[config.mk]
export PLATFORM = ihp-sg13g2
export DESIGN_NAME = ym_dac_decoder
export DESIGN_NICKNAME = d
export VERILOG_FILES = /design/src/rtl/ym_dac_decoder.sv
export SDC_FILE = /design/constraint.sdc
export NUM_CORES = 1
export LEC_CHECK = 0
export BUFFER_PORTS_ARGS = -buffer_cell sg13g2_buf_1
export CAP_MARGIN = 10
export CORE_ASPECT_RATIO = 0.5
export CORE_MARGIN = 17
export CORE_UTILIZATION = 30
export CTS_CLUSTER_SIZE = 5
export DETAILED_ROUTE_END_ITERATION = 16
export GPL_TIMING_DRIVEN = 0
export SETUP_SLACK_MARGIN = 0.02
export SLEW_MARGIN = 20
export SYNTH_ARGS = -nofsm -noshare
export SYNTH_HDL_FRONTEND = slang
export SYNTH_SLANG_ARGS = --single-unit
[constraint.sdc]
create_clock -name fclk -period 2 [get_ports fclk]
set_input_delay 0.5 -clock fclk [delete_from_list [all_inputs] [get_ports fclk]]
set_output_delay 0.5 -clock fclk [all_outputs]
set_load 0.02 [all_outputs]
[src/rtl/ym_dac_decoder.sv]
// YM3014-format serial DAC decoder for two YM2203 chips: deserialises, converts
// floating-point frames to 16-bit signed linear, mixes with saturation, valid/ready out.
module ym_dac_decoder #(
    parameter int FRAME_BITS  = 16,
    parameter int SYNC_STAGES = 2
) (
    input  logic               fclk,
    input  logic               ayres,
    input  logic               bit_en,
    input  logic               op1,
    input  logic               op2,
    input  logic               sh,
    input  logic               fm_mute,
    input  logic               smp_ready,
    output logic               smp_valid,
    output logic signed [15:0] smp1,
    output logic signed [15:0] smp2,
    output logic signed [15:0] smp_mix,
    output logic               overrun,
    output logic               frame_err
);

    localparam int         DATA_W   = 16;
    localparam logic [3:0] CNT_LAST = 4'(FRAME_BITS - 1);

    function automatic logic signed [DATA_W-1:0] ym_to_linear(input logic [12:0] fr);
        logic [2:0]               e;
        logic signed [9:0]        m;
        logic signed [DATA_W-1:0] ext;
        e   = fr[12:10];
        m   = {~fr[9], fr[8:0]};
        ext = {{(DATA_W - 10){m[9]}}, m};
        if (e == 3'd0)
            return '0;
        return ext <<< (e - 3'd1);
    endfunction

    function automatic logic signed [DATA_W-1:0] sat16(input logic signed [DATA_W:0] v);
        if (v > 17'sd32767)
            return 16'sh7FFF;
        if (v < -17'sd32768)
            return 16'sh8000;
        return v[DATA_W-1:0];
    endfunction

    logic [SYNC_STAGES-1:0] op1_sync_q, op2_sync_q, sh_sync_q, ben_dly_q;
    logic                   op1_s, op2_s, sh_s, ben_s;

    logic [FRAME_BITS-1:0]  sr1_q, sr1_d, sr2_q, sr2_d;
    logic [3:0]             cnt_q, cnt_d;
    logic                   latch_q, latch_d;
    logic                   ferr_q, ferr_d;

    logic signed [DATA_W-1:0] s1_q, s1_d, s2_q, s2_d;
    logic                     conv_vld_q;

    logic signed [DATA_W:0]   mix_sum;
    logic signed [DATA_W-1:0] out1_q, out2_q, outm_q, outm_d;
    logic                     vld_q, vld_d, ovr_q, ovr_d;
    logic                     pad_unused;

    // Input synchronizers; bit_en rides an equal-length delay so it stays aligned with data
    always_ff @(posedge fclk) begin
        if (ayres) begin
            op1_sync_q <= '0;
            op2_sync_q <= '0;
            sh_sync_q  <= '0;
            ben_dly_q  <= '0;
        end else begin
            op1_sync_q[0] <= op1;
            op2_sync_q[0] <= op2;
            sh_sync_q[0]  <= sh;
            ben_dly_q[0]  <= bit_en;
            for (int i = 1; i < SYNC_STAGES; i++) begin
                op1_sync_q[i] <= op1_sync_q[i-1];
                op2_sync_q[i] <= op2_sync_q[i-1];
                sh_sync_q[i]  <= sh_sync_q[i-1];
                ben_dly_q[i]  <= ben_dly_q[i-1];
            end
        end
    end

    assign op1_s = op1_sync_q[SYNC_STAGES-1];
    assign op2_s = op2_sync_q[SYNC_STAGES-1];
    assign sh_s  = sh_sync_q[SYNC_STAGES-1];
    assign ben_s = ben_dly_q[SYNC_STAGES-1];

    // Deserialiser and frame framing check
    always_comb begin
        sr1_d   = sr1_q;
        sr2_d   = sr2_q;
        cnt_d   = cnt_q;
        latch_d = 1'b0;
        ferr_d  = ferr_q;
        if (ben_s) begin
            sr1_d = {op1_s, sr1_q[FRAME_BITS-1:1]};
            sr2_d = {op2_s, sr2_q[FRAME_BITS-1:1]};
            if (sh_s) begin
                cnt_d = '0;
                if (cnt_q == CNT_LAST)
                    latch_d = 1'b1;
                else
                    ferr_d = 1'b1;
            end else if (cnt_q == CNT_LAST) begin
                ferr_d = 1'b1;
            end else begin
                cnt_d = cnt_q + 4'd1;
            end
        end
    end

    always_ff @(posedge fclk) begin
        if (ayres) begin
            sr1_q   <= '0;
            sr2_q   <= '0;
            cnt_q   <= '0;
            latch_q <= 1'b0;
            ferr_q  <= 1'b0;
        end else begin
            sr1_q   <= sr1_d;
            sr2_q   <= sr2_d;
            cnt_q   <= cnt_d;
            latch_q <= latch_d;
            ferr_q  <= ferr_d;
        end
    end

    // The three pad bits carry no information
    assign pad_unused = ^{sr1_q[2:0], sr2_q[2:0]};

    // Float-to-linear conversion stage
    assign s1_d = fm_mute ? '0 : ym_to_linear(sr1_q[15:3]);
    assign s2_d = fm_mute ? '0 : ym_to_linear(sr2_q[15:3]);

    always_ff @(posedge fclk) begin
        if (ayres) begin
            s1_q       <= '0;
            s2_q       <= '0;
            conv_vld_q <= 1'b0;
        end else begin
            if (latch_q) begin
                s1_q <= s1_d;
                s2_q <= s2_d;
            end
            conv_vld_q <= latch_q;
        end
    end

    // Mix and output handshake stage
    assign mix_sum = {s1_q[DATA_W-1], s1_q} + {s2_q[DATA_W-1], s2_q};
    assign outm_d  = sat16(mix_sum);

    always_comb begin
        vld_d = vld_q;
        ovr_d = ovr_q;
        if (conv_vld_q) begin
            vld_d = 1'b1;
            if (vld_q && !smp_ready)
                ovr_d = 1'b1;
        end else if (vld_q && smp_ready) begin
            vld_d = 1'b0;
        end
    end

    always_ff @(posedge fclk) begin
        if (ayres) begin
            out1_q <= '0;
            out2_q <= '0;
            outm_q <= '0;
            vld_q  <= 1'b0;
            ovr_q  <= 1'b0;
        end else begin
            if (conv_vld_q) begin
                out1_q <= s1_q;
                out2_q <= s2_q;
                outm_q <= outm_d;
            end
            vld_q <= vld_d;
            ovr_q <= ovr_d;
        end
    end

    assign smp_valid = vld_q;
    assign smp1      = out1_q;
    assign smp2      = out2_q;
    assign smp_mix   = outm_q;
    assign overrun   = ovr_q;
    assign frame_err = ferr_q;

endmodule

# --- Yosys cells after proc, flatten, opt, wreduce, memory -nomap -nowiden ---
# Cells that the tools add are included.
word_totals:
  register_bits: 129
  in_bits: 8
  output_inout_bits: 51
  word_cells: 66
classes:
  add_sub_neg: 4
  order_cmp: 2
  eq_ne: 3
  n_shift: 2
  n_mux: 23
  n_bitwise: 4
  n_reduce_logical: 11
op_table:
  columns: ["operator", "count"]
  rows:
  - ["2-to-1 mux 16 bit", 10]
  - ["<<< shifter 10 x 3 -> 16 bit", 2]
  - ["adder 16 x 16 -> 17 bit", 1]
  - ["greater-than comparator 17 x 16 -> 1 bit, second input constant", 1]
  - ["< comparator 17 x 16 -> 1 bit, second input constant", 1]
  - ["2-to-1 mux 1 bit", 11]
  - ["2-to-1 mux 4 bit", 2]
  - ["zero test 3 bit", 2]
  - ["subtractor 3 x 1 -> 3 bit, second input constant", 2]
  - ["adder 4 x 1 -> 4 bit, second input constant", 1]
  - ["equality test 4 bit, second input constant", 1]
  - ["!= test 2 bit, second input constant", 2]
  - ["NOT 1 bit", 4]
  - ["AND reduction 2 bit", 2]
  - ["nonzero test 2 bit", 2]
  - ["AND reduction 3 bit", 1]
  - ["OR reduction 3 bit", 1]
  - ["logical AND 1 bit", 2]
  - ["zero test 1 bit", 1]

# --- Longest topological paths before layout ---
# Gate-level depths: netlist of the first run.
depth:
  ltp_word: 6
  depth_mapped: 12
  depth_no_buf: 9

# --- Worst setup path after synthesis of the first run ---
# Ideal clock, no wire load.
synth_timing:
  kind: "reg2reg"
  start: "reg s2_q[0]"
  end: "reg outm_q[7] (netlist: smp_mix[7])"
  setup_ns: 0.123
  t_arrival_ns: 1.429
  t_required_ns: 1.877
  slack_ns: 0.448
  path_stages_with_launch: 13
  cell_sequence: "dfrbpq_1 and2_1 buf_4 a221oi_1 a21oi_2 nand4_1 nand3_1 a21o_1 a221oi_1 buf_4 buf_16 nand2b_1 a21oi_2"
synth_between:
  elab_chain_len: 6
synth_lines:
  columns: ["item", "line_no", "text"]
  rows:
  - ["from (decl)", "54", "logic signed [DATA_W-1:0] s1_q, s1_d, s2_q, s2_d;"]
  - ["from (signal assigned)", "138", "s2_q <= '0;"]
  - ["from (signal assigned)", "143", "s2_q <= s2_d;"]
  - ["adder 16 x 16 -> 17 bit *", "150", "assign mix_sum = {s1_q[DATA_W-1], s1_q} + {s2_q[DATA_W-1], s2_q};"]
  - ["< comparator 17 x 16 -> 1 bit", "41", "if (v < -17'sd32768)"]
  - ["2-to-1 mux 1 bit (2 in series)", "41", null]
  - ["2-to-1 mux 16 bit", "43", "return v[DATA_W-1:0];"]
  - ["2-to-1 mux 16 bit *", "41", null]
  - ["to (signal assigned)", "176", "outm_q <= outm_d;"]
  - ["to (decl)", "58", "logic signed [DATA_W-1:0] out1_q, out2_q, outm_q, outm_d;"]
# Every way passes the cells marked *; elsewhere a longest branch is shown, timed or not. The select of a mux whose other input is x is not followed.
# A chain may end at the register's enable or synchronous reset.

# --- Worst setup path in the final report of the first run ---
layout_timing:
  start: "reg s1_q[0]"
  end: "reg outm_q[3] (netlist: smp_mix[3])"
layout_between:
  elab_chain_len: 6
layout_lines:
  columns: ["item", "line_no", "text"]
  rows:
  - ["from (decl)", "54", null]
  - ["from (signal assigned)", "137", "s1_q <= '0;"]
  - ["from (signal assigned)", "142", "s1_q <= s1_d;"]
  - ["adder 16 x 16 -> 17 bit *", "150", null]
  - ["< comparator 17 x 16 -> 1 bit", "41", null]
  - ["2-to-1 mux 1 bit (2 in series)", "41", null]
  - ["2-to-1 mux 16 bit", "43", null]
  - ["2-to-1 mux 16 bit *", "41", null]
# Marks and branches as above.

==> reports/qor.yml, run 1 <==
status: "finished, violations left"
violations: "fanout limit"
powerDensity_nw_per_um2: 504
final.setup.worst_slack_ns: 0.102
coreArea_sq_um: 39900
die_y_um: 177
dieArea_sq_um: 56600
initial_utilization_pct: 30.7
wl_metal2_um: 14800
grt_pass1_wl_um: 40300
intPower_mw: 6.92
yosys.area.top_type: "dfrbpq_1"
dpl_cell_area_sq_um: 13900
grt_max_degree: 17
stdcell_area_sq_um: 16200
taps: 0
drv_fanout: 1
tightest_slew_ns: 0.425
cts_buffer_depth: 3
startpoint_type: "flip-flop"
endpoint_kind: "flip-flop"
whs_ns: 0.255
netSwitchingPower_mw: 1.23
gp_congestion: 0.439
netSwitchingFraction_pct: 15.1
synth_cell_types: 35
dp_hpwl_um: 20200
portBuffers: 57
synth_seq_cells: 123
finalSetupViolCount: 0
wl_um: 26000
cap_violations: 0
yosys-top-cells-count: "125 x nand2_1, 123 x dfrbpq_1, 105 x a21oi_1"
syn_area_sq_um: 12300
p_leak_nw: 1600
clk_pin_slew_worst_paths_ns: 0.02
worstRegToRegCells: 13
synthCells: 747
pre_cts_slack_ns: -0.0635
layout-drive-gt1-share_pct: 8.07
grt-ovfl-total: 0
metal4_length_um: 740
syn_area_per_cell_sq_um: 16.4
synth_ff_type: "dfrbpq_1"
pwr-share-clk_pct: 57.7
dr.pass1.iters: 4
slew_violations: 0
p_comb_share_pct: 1.3
synth_area_leaders: "dfrbpq_1 49%, a21oi_1 7.8%, nand2_1 7.4%"
grt_pass1_vias: 5837
ioPinCount: 59
ant_nets: 0
fp.dieW_um: 320
yosys_warnings: 1
slew_headroom_pct: 83.0
period_share_pct: 94.9
vias: 5887
hold_viol: 0
antenna_found_initial: 0
ir_drop_uv: 8240
cts_tree: "built"
drtIter0Drc: 245
crit_arrival_ns: 2.05
hold_path_class: "flip-flop to flip-flop"
grt_setup_unrepaired: "false"
drc: 0
seqPwrFrac_pct: 41.1
synth_most_common_cell: "nand2_1"
avgViaCountPerCell: 5.72
final.min_clock_period_ns: 1.90
syn2layout_area_growth_pct: 32.0
cts-root-buf: "buf_16"
cts.sinks: 123
wl_metal3_um: 10500
numCtsBuffers: 49
diodes: 0
worstSetupPathType: "flip-flop to flip-flop"
worstSkewPairLatency_ns: 0.29
clock_skew_ns: 0.0102
track_usage_pct: 6.13
num_rows: 37
fmax_mhz: 527
htreeDepth: 5
required_ns: 2.16
whs_path_depth: 1
synth_top_cell_area_share_pct: 49.1
wl_per_cell_um: 25.3
ys_seq_area_share_pct: 49.1
worstPathMaxFanout: 8
final_nets: 1034
## state kept, by name, indices dropped and copies added, names as in the netlist, 4 cells and up
name,cells
s1_q,16
smp1,16
sr2_q,13
sr1_q,13
smp_mix,16
smp2,16
cnt_q,4
s2_q,16
## final timing paths
path	from	to	slack (ns)
setup / recovery	s1_q[0]	smp_mix[3]	0.10
hold / removal	sh_sync_q[0]	sh_sync_q[1]	0.25
setup reg to reg	s1_q[0]	smp_mix[3]	0.10
hold reg to reg	sh_sync_q[0]	sh_sync_q[1]	0.25
## cell usage in the layout (no fill, tap or decap), types with 12 or more instances in the layout
cell type | Yosys | final
a21oi_1 | 105 | 105
nor2b_1 | 19 | 19
buf_16 | 1 | 50
tiehi | 1 | 123
o21ai_1 | 49 | 49
mux4_1 | 14 | 14
inv_1 | 16 | 21
dfrbpq_1 | 123 | 122
buf_1 | 50 | 154
a22oi_1 | 26 | 26
nand2b_1 | 44 | 43
nand2_1 | 125 | 125
and2_1 | 13 | 13
nand3_1 | 12 | 12
nor2_1 | 43 | 43
xnor2_1 | 19 | 19
## routing by layer
| metal | vias to the layer above | GRT usage [%] | share of wire (%) |
|---|---|---|---|
| Metal1 | 3099 | - | - |
| Metal2 | 2673 | 16.1 | 57 |
| Metal3 | 115 | 9.16 | 40 |
| Metal4 | 0 | 0.0925 | 2.8 |
| Metal5 | - | 0 | 0 |
## critical path, stage by stage, from the launching register on
cell and delay, ns:
dfrbpq_1 0.21, and2_1 0.09, buf_4 0.08, a221oi_1 0.21, a21oi_2 0.13, nand4_1 0.10, nand3_1 0.13, a21o_1 0.17
a221oi_1 0.15, buf_4 0.16, buf_16 0.08, buf_4 0.10, nand2b_2 0.10, a21oi_1 0.06
## through the flow
step	util, %	TNS [ns]	instances	total power [mW]
after CTS	40.3	0	1021	8.19
after global routing	40.5	0	1029	8.34
after detailed placement	34.7	-0.508	966	3.47
final	40.5	0	1029	8.16
after global placement	34.0	0	926	3.46
after floorplan	-	0	869	3.44
## kinds of logic (layout without fill, tap and decap cells)
| group | Yosys count | in the layout | share of synthesized area [%] |
|---|---|---|---|
| and+or+nand+nor | 283 | 283 | 18.8 |
| AOI/OAI and AO/OA | 204 | 204 | 16.4 |
| DFF | 123 | 123 | 49.1 |
| buffers and inverters | 86 | 246 | 6.77 |
| xor gates and xnor gates | 27 | 27 | 3.19 |
| muxes | 23 | 23 | 5.68 |
| other | 1 | 123 | 0.0592 |
## layout make-up
| class | instances | area, sq um |
|---|---|---|
| Multi-Input combinational cell | 537 | 5410 |
| Buffer | 69 | 737 |
| Clock inverter | 5 | 27.2 |
| Inverter | 17 | 94.3 |
| Sequential cell | 123 | 6030 |
| Clock buffer | 49 | 2220 |
| Tie cell | 123 | 893 |
| Fill cell | 2407 | 23800 |
| Timing Repair Buffer | 106 | 778 |
## timing repair
item / 4_1_cts / 5_1_grt
setup buffers: 1 / 8
hold buffers: 0 / 0
cloned: 0 / 0
resized for setup: 0 / 5
endpoints found under the setup margin: 11 / 11
pin swaps: 0 / 3
## power groups by stage
stage | Sequential [mW] | Combinational (mW) | Clock (mW)
6_report | 3.35 | 0.104 | 4.71
5_1_grt | 3.35 | 0.117 | 4.87
4_1_cts | 3.35 | 0.100 | 4.74
3_5_place_dp | 3.37 | 0.0998 | 0
3_3_place_gp | 3.37 | 0.0886 | 0
2_1_floorplan | 3.37 | 0.0661 | 0
Note: power is estimated with default switching activity, not from simulation.
==> run 2: changes to the inputs <==
Settings changed: GPL_TIMING_DRIVEN 0 to not set.
==> run 2 against run 1 <==
Via count decreased by 6.7%. Final cell count shrank 5.4%. Clock skew decreased by 0.0037 ns. Global-route usage fell by 0.57 points. Critical path type unchanged. Sequential cell count is the same. Worst setup slack better by 0.14 ns. The run still ends with fanout limit unresolved. Register-to-register slack gained 0.14 ns. Utilization fell by 1.5 points. Critical path depth fell by 3.
==> reports/qor.yml, run 2 (synthesis gave the netlist of run 1 again) <==
status: "finished, violations left"  # unchanged
violations: "fanout limit"  # unchanged
p_comb_share_pct: 1.1  # was 1.3%
grt_pass1_vias: 5702  # was 5837
grt_setup_unrepaired: "false"  # unchanged
netSwitchingFraction_pct: 14.9  # was 15.1%
htreeDepth: 5  # unchanged
crit_slowest_cell: "dfrbpq_1"  # unchanged
diodes: 0  # unchanged
slew_violations: 0  # unchanged
taps: 0  # unchanged
postCtsHoldBufs: 0  # unchanged
finalSetupViolCount: 0  # unchanged
seqPwrFrac_pct: 41.2  # was 41.1%
dr.pass1.iters: 4  # unchanged
min_to: "op2_sync_q[1]"  # was sh_sync_q[1]
numCtsBuffers: 49  # unchanged
metal4_length_um: 572  # was 740 um
layout-drive-gt1-share_pct: 6.68  # was 8.07%
die_y_um: 177  # unchanged
cts_buffer_depth: 3  # unchanged
grt-busiest-layer: "Metal2"  # unchanged
num_rows: 37  # unchanged
p_leak_nw: 1620  # was 1600 nW
final.setup.worst_slack_ns: 0.240  # was 0.102 ns
track_usage_pct: 5.56  # was 6.13%
power_mw: 8.14  # was 8.16 mW
endpoint_kind: "flip-flop"  # unchanged
whs_path_depth: 1  # unchanged
fmax_mhz: 568  # was 527 MHz
cts_resized: 0  # unchanged
vias: 5493  # was 5887
pwr-share-clk_pct: 57.7  # about the same
antenna_found_initial: 0  # unchanged
wl_metal3_um: 9330  # was 10500 um
nFillCells: 2454  # was 2407
drc: 0  # unchanged
wl_metal2_um: 13400  # was 14800 um
drtIter0Drc: 297  # was 245
metal2_usage_pct: 14.9  # was 16.1%
whs_ns: 0.255  # about the same
grt_pass1_wl_um: 37400  # was 40300 um
coreArea_sq_um: 39900  # unchanged
final.min_clock_period_ns: 1.76  # was 1.90 ns
clk_pin_slew_worst_paths_ns: 0.02  # about the same
avgViaCountPerCell: 5.65  # was 5.72
cap_violations: 0  # unchanged
intPower_mw: 6.92  # about the same
required_ns: 2.15  # was 2.16 ns
gp_congestion: 0.436  # was 0.439
powerDensity_nw_per_um2: 523  # was 504 nW/um^2
regToRegEndpoint: "smp_mix[7]"  # was smp_mix[3]
cts_tree: "built"  # unchanged
fin_setup_tns_ns: 0  # unchanged
worstSetupPathType: "flip-flop to flip-flop"  # unchanged
initial_utilization_pct: 30.7  # unchanged
dp_hpwl_um: 17700  # was 20200 um
pre_cts_slack_ns: 0.272  # was -0.0635 ns
wl_um: 23300  # was 26000 um
cp_slowest_stage_delay_ns: 0.23  # was 0.21 ns
slew_headroom_pct: 84.3  # was 83.0%
mostFrequentLayoutCells: "125 x nand2_1, 123 x dfrbpq_1, 123 x tiehi"  # was 154 x buf_1, 125 x nand2_1, 123 x tiehi
worstRegToRegCells: 10  # was 13
metal3_usage_pct: 8.12  # was 9.16%
crit_arrival_ns: 1.91  # was 2.05 ns
drv_fanout: 1  # unchanged
portBuffers: 58  # was 57
wl_per_cell_um: 23.9  # was 25.3 um
timing.rr.start: "s1_q[4]"  # was s1_q[0]
cts.sinks: 123  # unchanged
startpoint_type: "flip-flop"  # unchanged
ioPinCount: 59  # unchanged
crit_path_cell_trace: "a22oi_1, o21ai_1, nand2b_1, a22oi_1, nand3_1, a21o_1, a221oi_1, buf_1, nand2b_1, a21oi_2"  # was and2_1, buf_4, a221oi_1, a21oi_2, nand4_1, nand3_1, a21o_1, a221oi_1, buf_4, buf_16, buf_4, nand2b_2, a21oi_1
dieArea_sq_um: 56600  # unchanged
multiInputGateArea_sq_um: 5410  # about the same
syn2layout_area_growth_pct: 26.9  # was 32.0%
worstPathMaxFanout: 8  # unchanged
postCtsSetupBuffers: 0  # was 1
worstSkewPairLatency_ns: 0.28  # was 0.29 ns
period_share_pct: 88.0  # was 94.9%
clock_skew_ns: 0.00646  # was 0.0102 ns
holdCritStartpoint: "op2_sync_q[0]"  # was sh_sync_q[0]
hold_path_class: "flip-flop to flip-flop"  # unchanged
fp.dieW_um: 320  # unchanged
final_core_util_pct: 39.0  # was 40.5%
ir_drop_uv: 18600  # was 8240 uV
metal4_usage_pct: 0.0308  # was 0.0925%
grt-ovfl-total: 0  # unchanged
ant_nets: 0  # unchanged
cts-root-buf: "buf_16"  # unchanged
ff2ff_setup_slack_ns: 0.24  # was 0.10 ns
final_common_cell: "nand2_1"  # was buf_1
grt_max_degree: 17  # unchanged
netSwitchingPower_mw: 1.22  # was 1.23 mW
final_nets: 978  # was 1034
tightest_slew_ns: 0.394  # was 0.425 ns
hold_viol: 0  # unchanged
register_area_sq_um: 6030  # about the same
[run 2: metrics by stage]
| step | std cells | instance area, sq um |
|---|---|---|
| 6_report | 973 | 15600 |
| 2_1_floorplan | 869 | 13200 |
| 5_1_grt | 973 | 15600 |
| 4_1_cts | 973 | 15600 |
| 3_3_place_gp | 919 | 13300 |
| 3_5_place_dp | 919 | 13300 |
[run 2: critical path: cells and delay by family, from the launching register on]
kind / cells / cell delay [ns]
AOI/OAI and AO/OA: 6 / 0.79
buffers and inverters: 1 / 0.19
DFF: 1 / 0.23
and+or+nand+nor: 3 / 0.41
[run 2: power groups by stage]
stage               clock network (mW)  logic [mW]  registers, mW
finish                            4.70      0.0911           3.35
global route                      4.87       0.103           3.35
CTS                               4.73      0.0870           3.35
detailed placement                   0      0.0866           3.37
global placement                     0      0.0856           3.37
floorplan                            0      0.0661           3.37
[run 2: worst max-delay path by stage]
stage | from | to | cells past startpoint | slack, ns
3_3_place_gp | s2_q[0] | smp_mix[5] | 10 | 0.34
5_1_grt | s1_q[0] | smp_mix[13] | 10 | 0.05
3_5_place_dp | s1_q[0] | smp_mix[7] | 10 | 0.27
4_1_cts | s1_q[0] | smp_mix[7] | 10 | 0.25
6_report | s1_q[4] | smp_mix[7] | 10 | 0.24
2_1_floorplan | s2_q[0] | smp_mix[7] | 12 | 0.45
[run 2: metal layers]
layer / up-vias / part of all wire, %
Metal5: - / 0
Metal3: 60 / 40
Metal1: 2979 / -
Metal4: 0 / 2.5
Metal2: 2454 / 57
[run 2: layout make-up]
class	count	share of cell area, %
multi-input cells	537	34.7
flip-flops and latches	123	38.7
tie cells	123	5.73
inverters	17	0.606
repair buffers	119	5.81
clock buffers	49	14.3
clock inverters	5	0.175
==> run 3: changes to the inputs <==
Settings changed: BUFFER_PORTS_ARGS -buffer_cell sg13g2_buf_1 to -buffer_cell sg13g2_buf_2.
==> run 3 against run 2 <==
The run still ends with fanout limit unresolved. Sequential cell count unchanged. Global-route usage decreased by 0.091 points. Largest power group unchanged. Critical path depth increased by 1. Wire length about the same. Sequential power about the same. Register-to-register slack got worse by 0.07 ns. Clock power about the same. Combinational power decreased by 0.4%. Via count increased by 1.5%. Clock skew increased by 0.0042 ns. Die area unchanged. First-iteration DRC count decreased by 19%. Largest cell class unchanged.
==> reports/qor.yml, run 3 (synthesis gave the netlist of run 1 again) <==
ioPinCount: 59  # unchanged
grt-ovfl-total: 0  # unchanged
crit_buf_inv: 2  # was 1
crit_arrival_ns: 1.99  # was 1.91 ns
track_usage_pct: 5.47  # was 5.56%
vias: 5578  # was 5493
dieArea_sq_um: 56600  # unchanged
mostFrequentLayoutCells: "125 x nand2_1, 123 x dfrbpq_1, 123 x tiehi"  # unchanged
postCtsSetupBuffers: 0  # unchanged
slew_violations: 0  # unchanged
ant_nets: 0  # unchanged
fmax_mhz: 547  # was 568 MHz
slew_headroom_pct: 84.2  # was 84.3%
crit_family: "simple AND/OR/NAND/NOR gates"  # was compound AO/OA/AOI/OAI gates
dp_hpwl_um: 17700  # about the same
wl_per_cell_um: 23.7  # was 23.9 um
num_rows: 37  # unchanged
cts_tree: "built"  # unchanged
cts-root-buf: "buf_16"  # unchanged
syn2layout_area_growth_pct: 28.0  # was 26.9%
whs_ns: 0.256  # was 0.255 ns
cts_resized: 0  # unchanged
htreeDepth: 5  # unchanged
avgViaCountPerCell: 5.69  # was 5.65
worstPathMaxFanout: 5  # was 8
grt_setup_unrepaired: "false"  # unchanged
taps: 0  # unchanged
die_y_um: 177  # unchanged
wl_um: 23300  # about the same
fp.dieW_um: 320  # unchanged
grt_max_degree: 17  # unchanged
tightest_slew_ns: 0.396  # was 0.394 ns
required_ns: 2.16  # was 2.15 ns
final_common_cell: "nand2_1"  # unchanged
hold_path_class: "flip-flop to flip-flop"  # unchanged
initial_utilization_pct: 30.7  # unchanged
cts.sinks: 123  # unchanged
worstSkewPairLatency_ns: 0.29  # was 0.28 ns
diodes: 0  # unchanged
layout-drive-gt1-share_pct: 12.6  # was 6.68%
startpoint_type: "flip-flop"  # unchanged
p_leak_nw: 1620  # about the same
cp_slowest_stage_delay_ns: 0.28  # was 0.23 ns
gp_congestion: 0.460  # was 0.436
nFillCells: 2461  # was 2454
coreArea_sq_um: 39900  # unchanged
ir_drop_uv: 7380  # was 18600 uV
clk_pin_slew_worst_paths_ns: 0.02  # about the same
postCtsHoldBufs: 0  # unchanged
drc: 0  # unchanged
endpoint_kind: "flip-flop"  # unchanged
numCtsBuffers: 49  # unchanged
finalSetupViolCount: 0  # unchanged
period_share_pct: 91.3  # was 88.0%
fin_setup_tns_ns: 0  # unchanged
multiInputGateArea_sq_um: 5410  # unchanged
worstSetupPathType: "flip-flop to flip-flop"  # unchanged
power_mw: 8.13  # was 8.14 mW
register_area_sq_um: 6030  # unchanged
hold_viol: 0  # unchanged
dp.cells: 924  # was 919
final.min_clock_period_ns: 1.83  # was 1.76 ns
cts_buffer_depth: 3  # unchanged
fin_cells: 980  # was 973
portBuffers: 58  # unchanged
grt_pass1_vias: 5615  # was 5702
grt_pass1_wl_um: 37100  # was 37400 um
status: "finished, violations left"  # unchanged
crit_path_cell_trace: "a22oi_1, nor2_1, or2_1, a21oi_1, nor2_1, a21o_1, a221oi_1, buf_2, buf_1, or4_2, a21oi_1"  # was a22oi_1, o21ai_1, nand2b_1, a22oi_1, nand3_1, a21o_1, a221oi_1, buf_1, nand2b_1, a21oi_2
antenna_found_initial: 0  # unchanged
drv_fanout: 1  # unchanged
final_core_util_pct: 39.3  # was 39.0%
dr.pass1.iters: 4  # unchanged
clock_skew_ns: 0.0107  # was 0.00646 ns
powerDensity_nw_per_um2: 518  # was 523 nW/um^2
crit_slowest_cell: "dfrbpq_1"  # unchanged
cap_violations: 0  # unchanged
violations: "fanout limit"  # unchanged
drtIter0Drc: 240  # was 297
final_nets: 985  # was 978
-- run 3: worst paths after layout --
check,startpoint,end,slack (ns),cells after the start
setup / recovery,s2_q[9],smp_mix[14],0.17,11
hold / removal,ben_dly_q[0],ben_dly_q[1],0.26,1
setup reg to reg,s2_q[9],smp_mix[14],0.17,11
hold reg to reg,ben_dly_q[0],ben_dly_q[1],0.26,1
-- run 3: stage by stage --
stage / area [sq um] / setup WS (ns)
after global routing: 15700 / 0.0408
after CTS: 15700 / 0.122
after floorplan: 13200 / 0.448
after detailed placement: 13400 / 0.124
after global placement: 13400 / 0.197
final: 15700 / 0.173
-- run 3: area by class of cell --
class | count | area share (%)
Inverter | 17 | 0.601
Timing Repair Buffer | 126 | 6.63
Tie cell | 123 | 5.68
Sequential cell | 123 | 38.4
Clock buffer | 49 | 14.1
Multi-Input combinational cell | 537 | 34.4
Clock inverter | 5 | 0.173
-- run 3: power breakdown --
group	switching [mW]	internal (mW)
Sequential	0.00379	3.35
Combinational	0.0639	0.0267
Clock	1.14	3.55
Total	1.21	6.92
-- run 3: per-layer routing --
layer | global-route usage [%] | wire (um) | vias to the layer above
Metal1 | - | - | 2990
Metal2 | 14.6 | 13400 | 2509
Metal3 | 8.05 | 9400 | 79
Metal4 | 0 | 428 | 0
Metal5 | 0 | 0 | -
-- run 3: worst reg2reg max path, stage delays in order (launching register included) --
cell      delay [ns]
dfrbpq_1        0.28
a22oi_1         0.12
nor2_1          0.20
or2_1           0.15
a21oi_1         0.08
nor2_1          0.15
a21o_1          0.16
a221oi_1        0.09
buf_2           0.13
buf_1           0.08
or4_2           0.20
a21oi_1         0.07
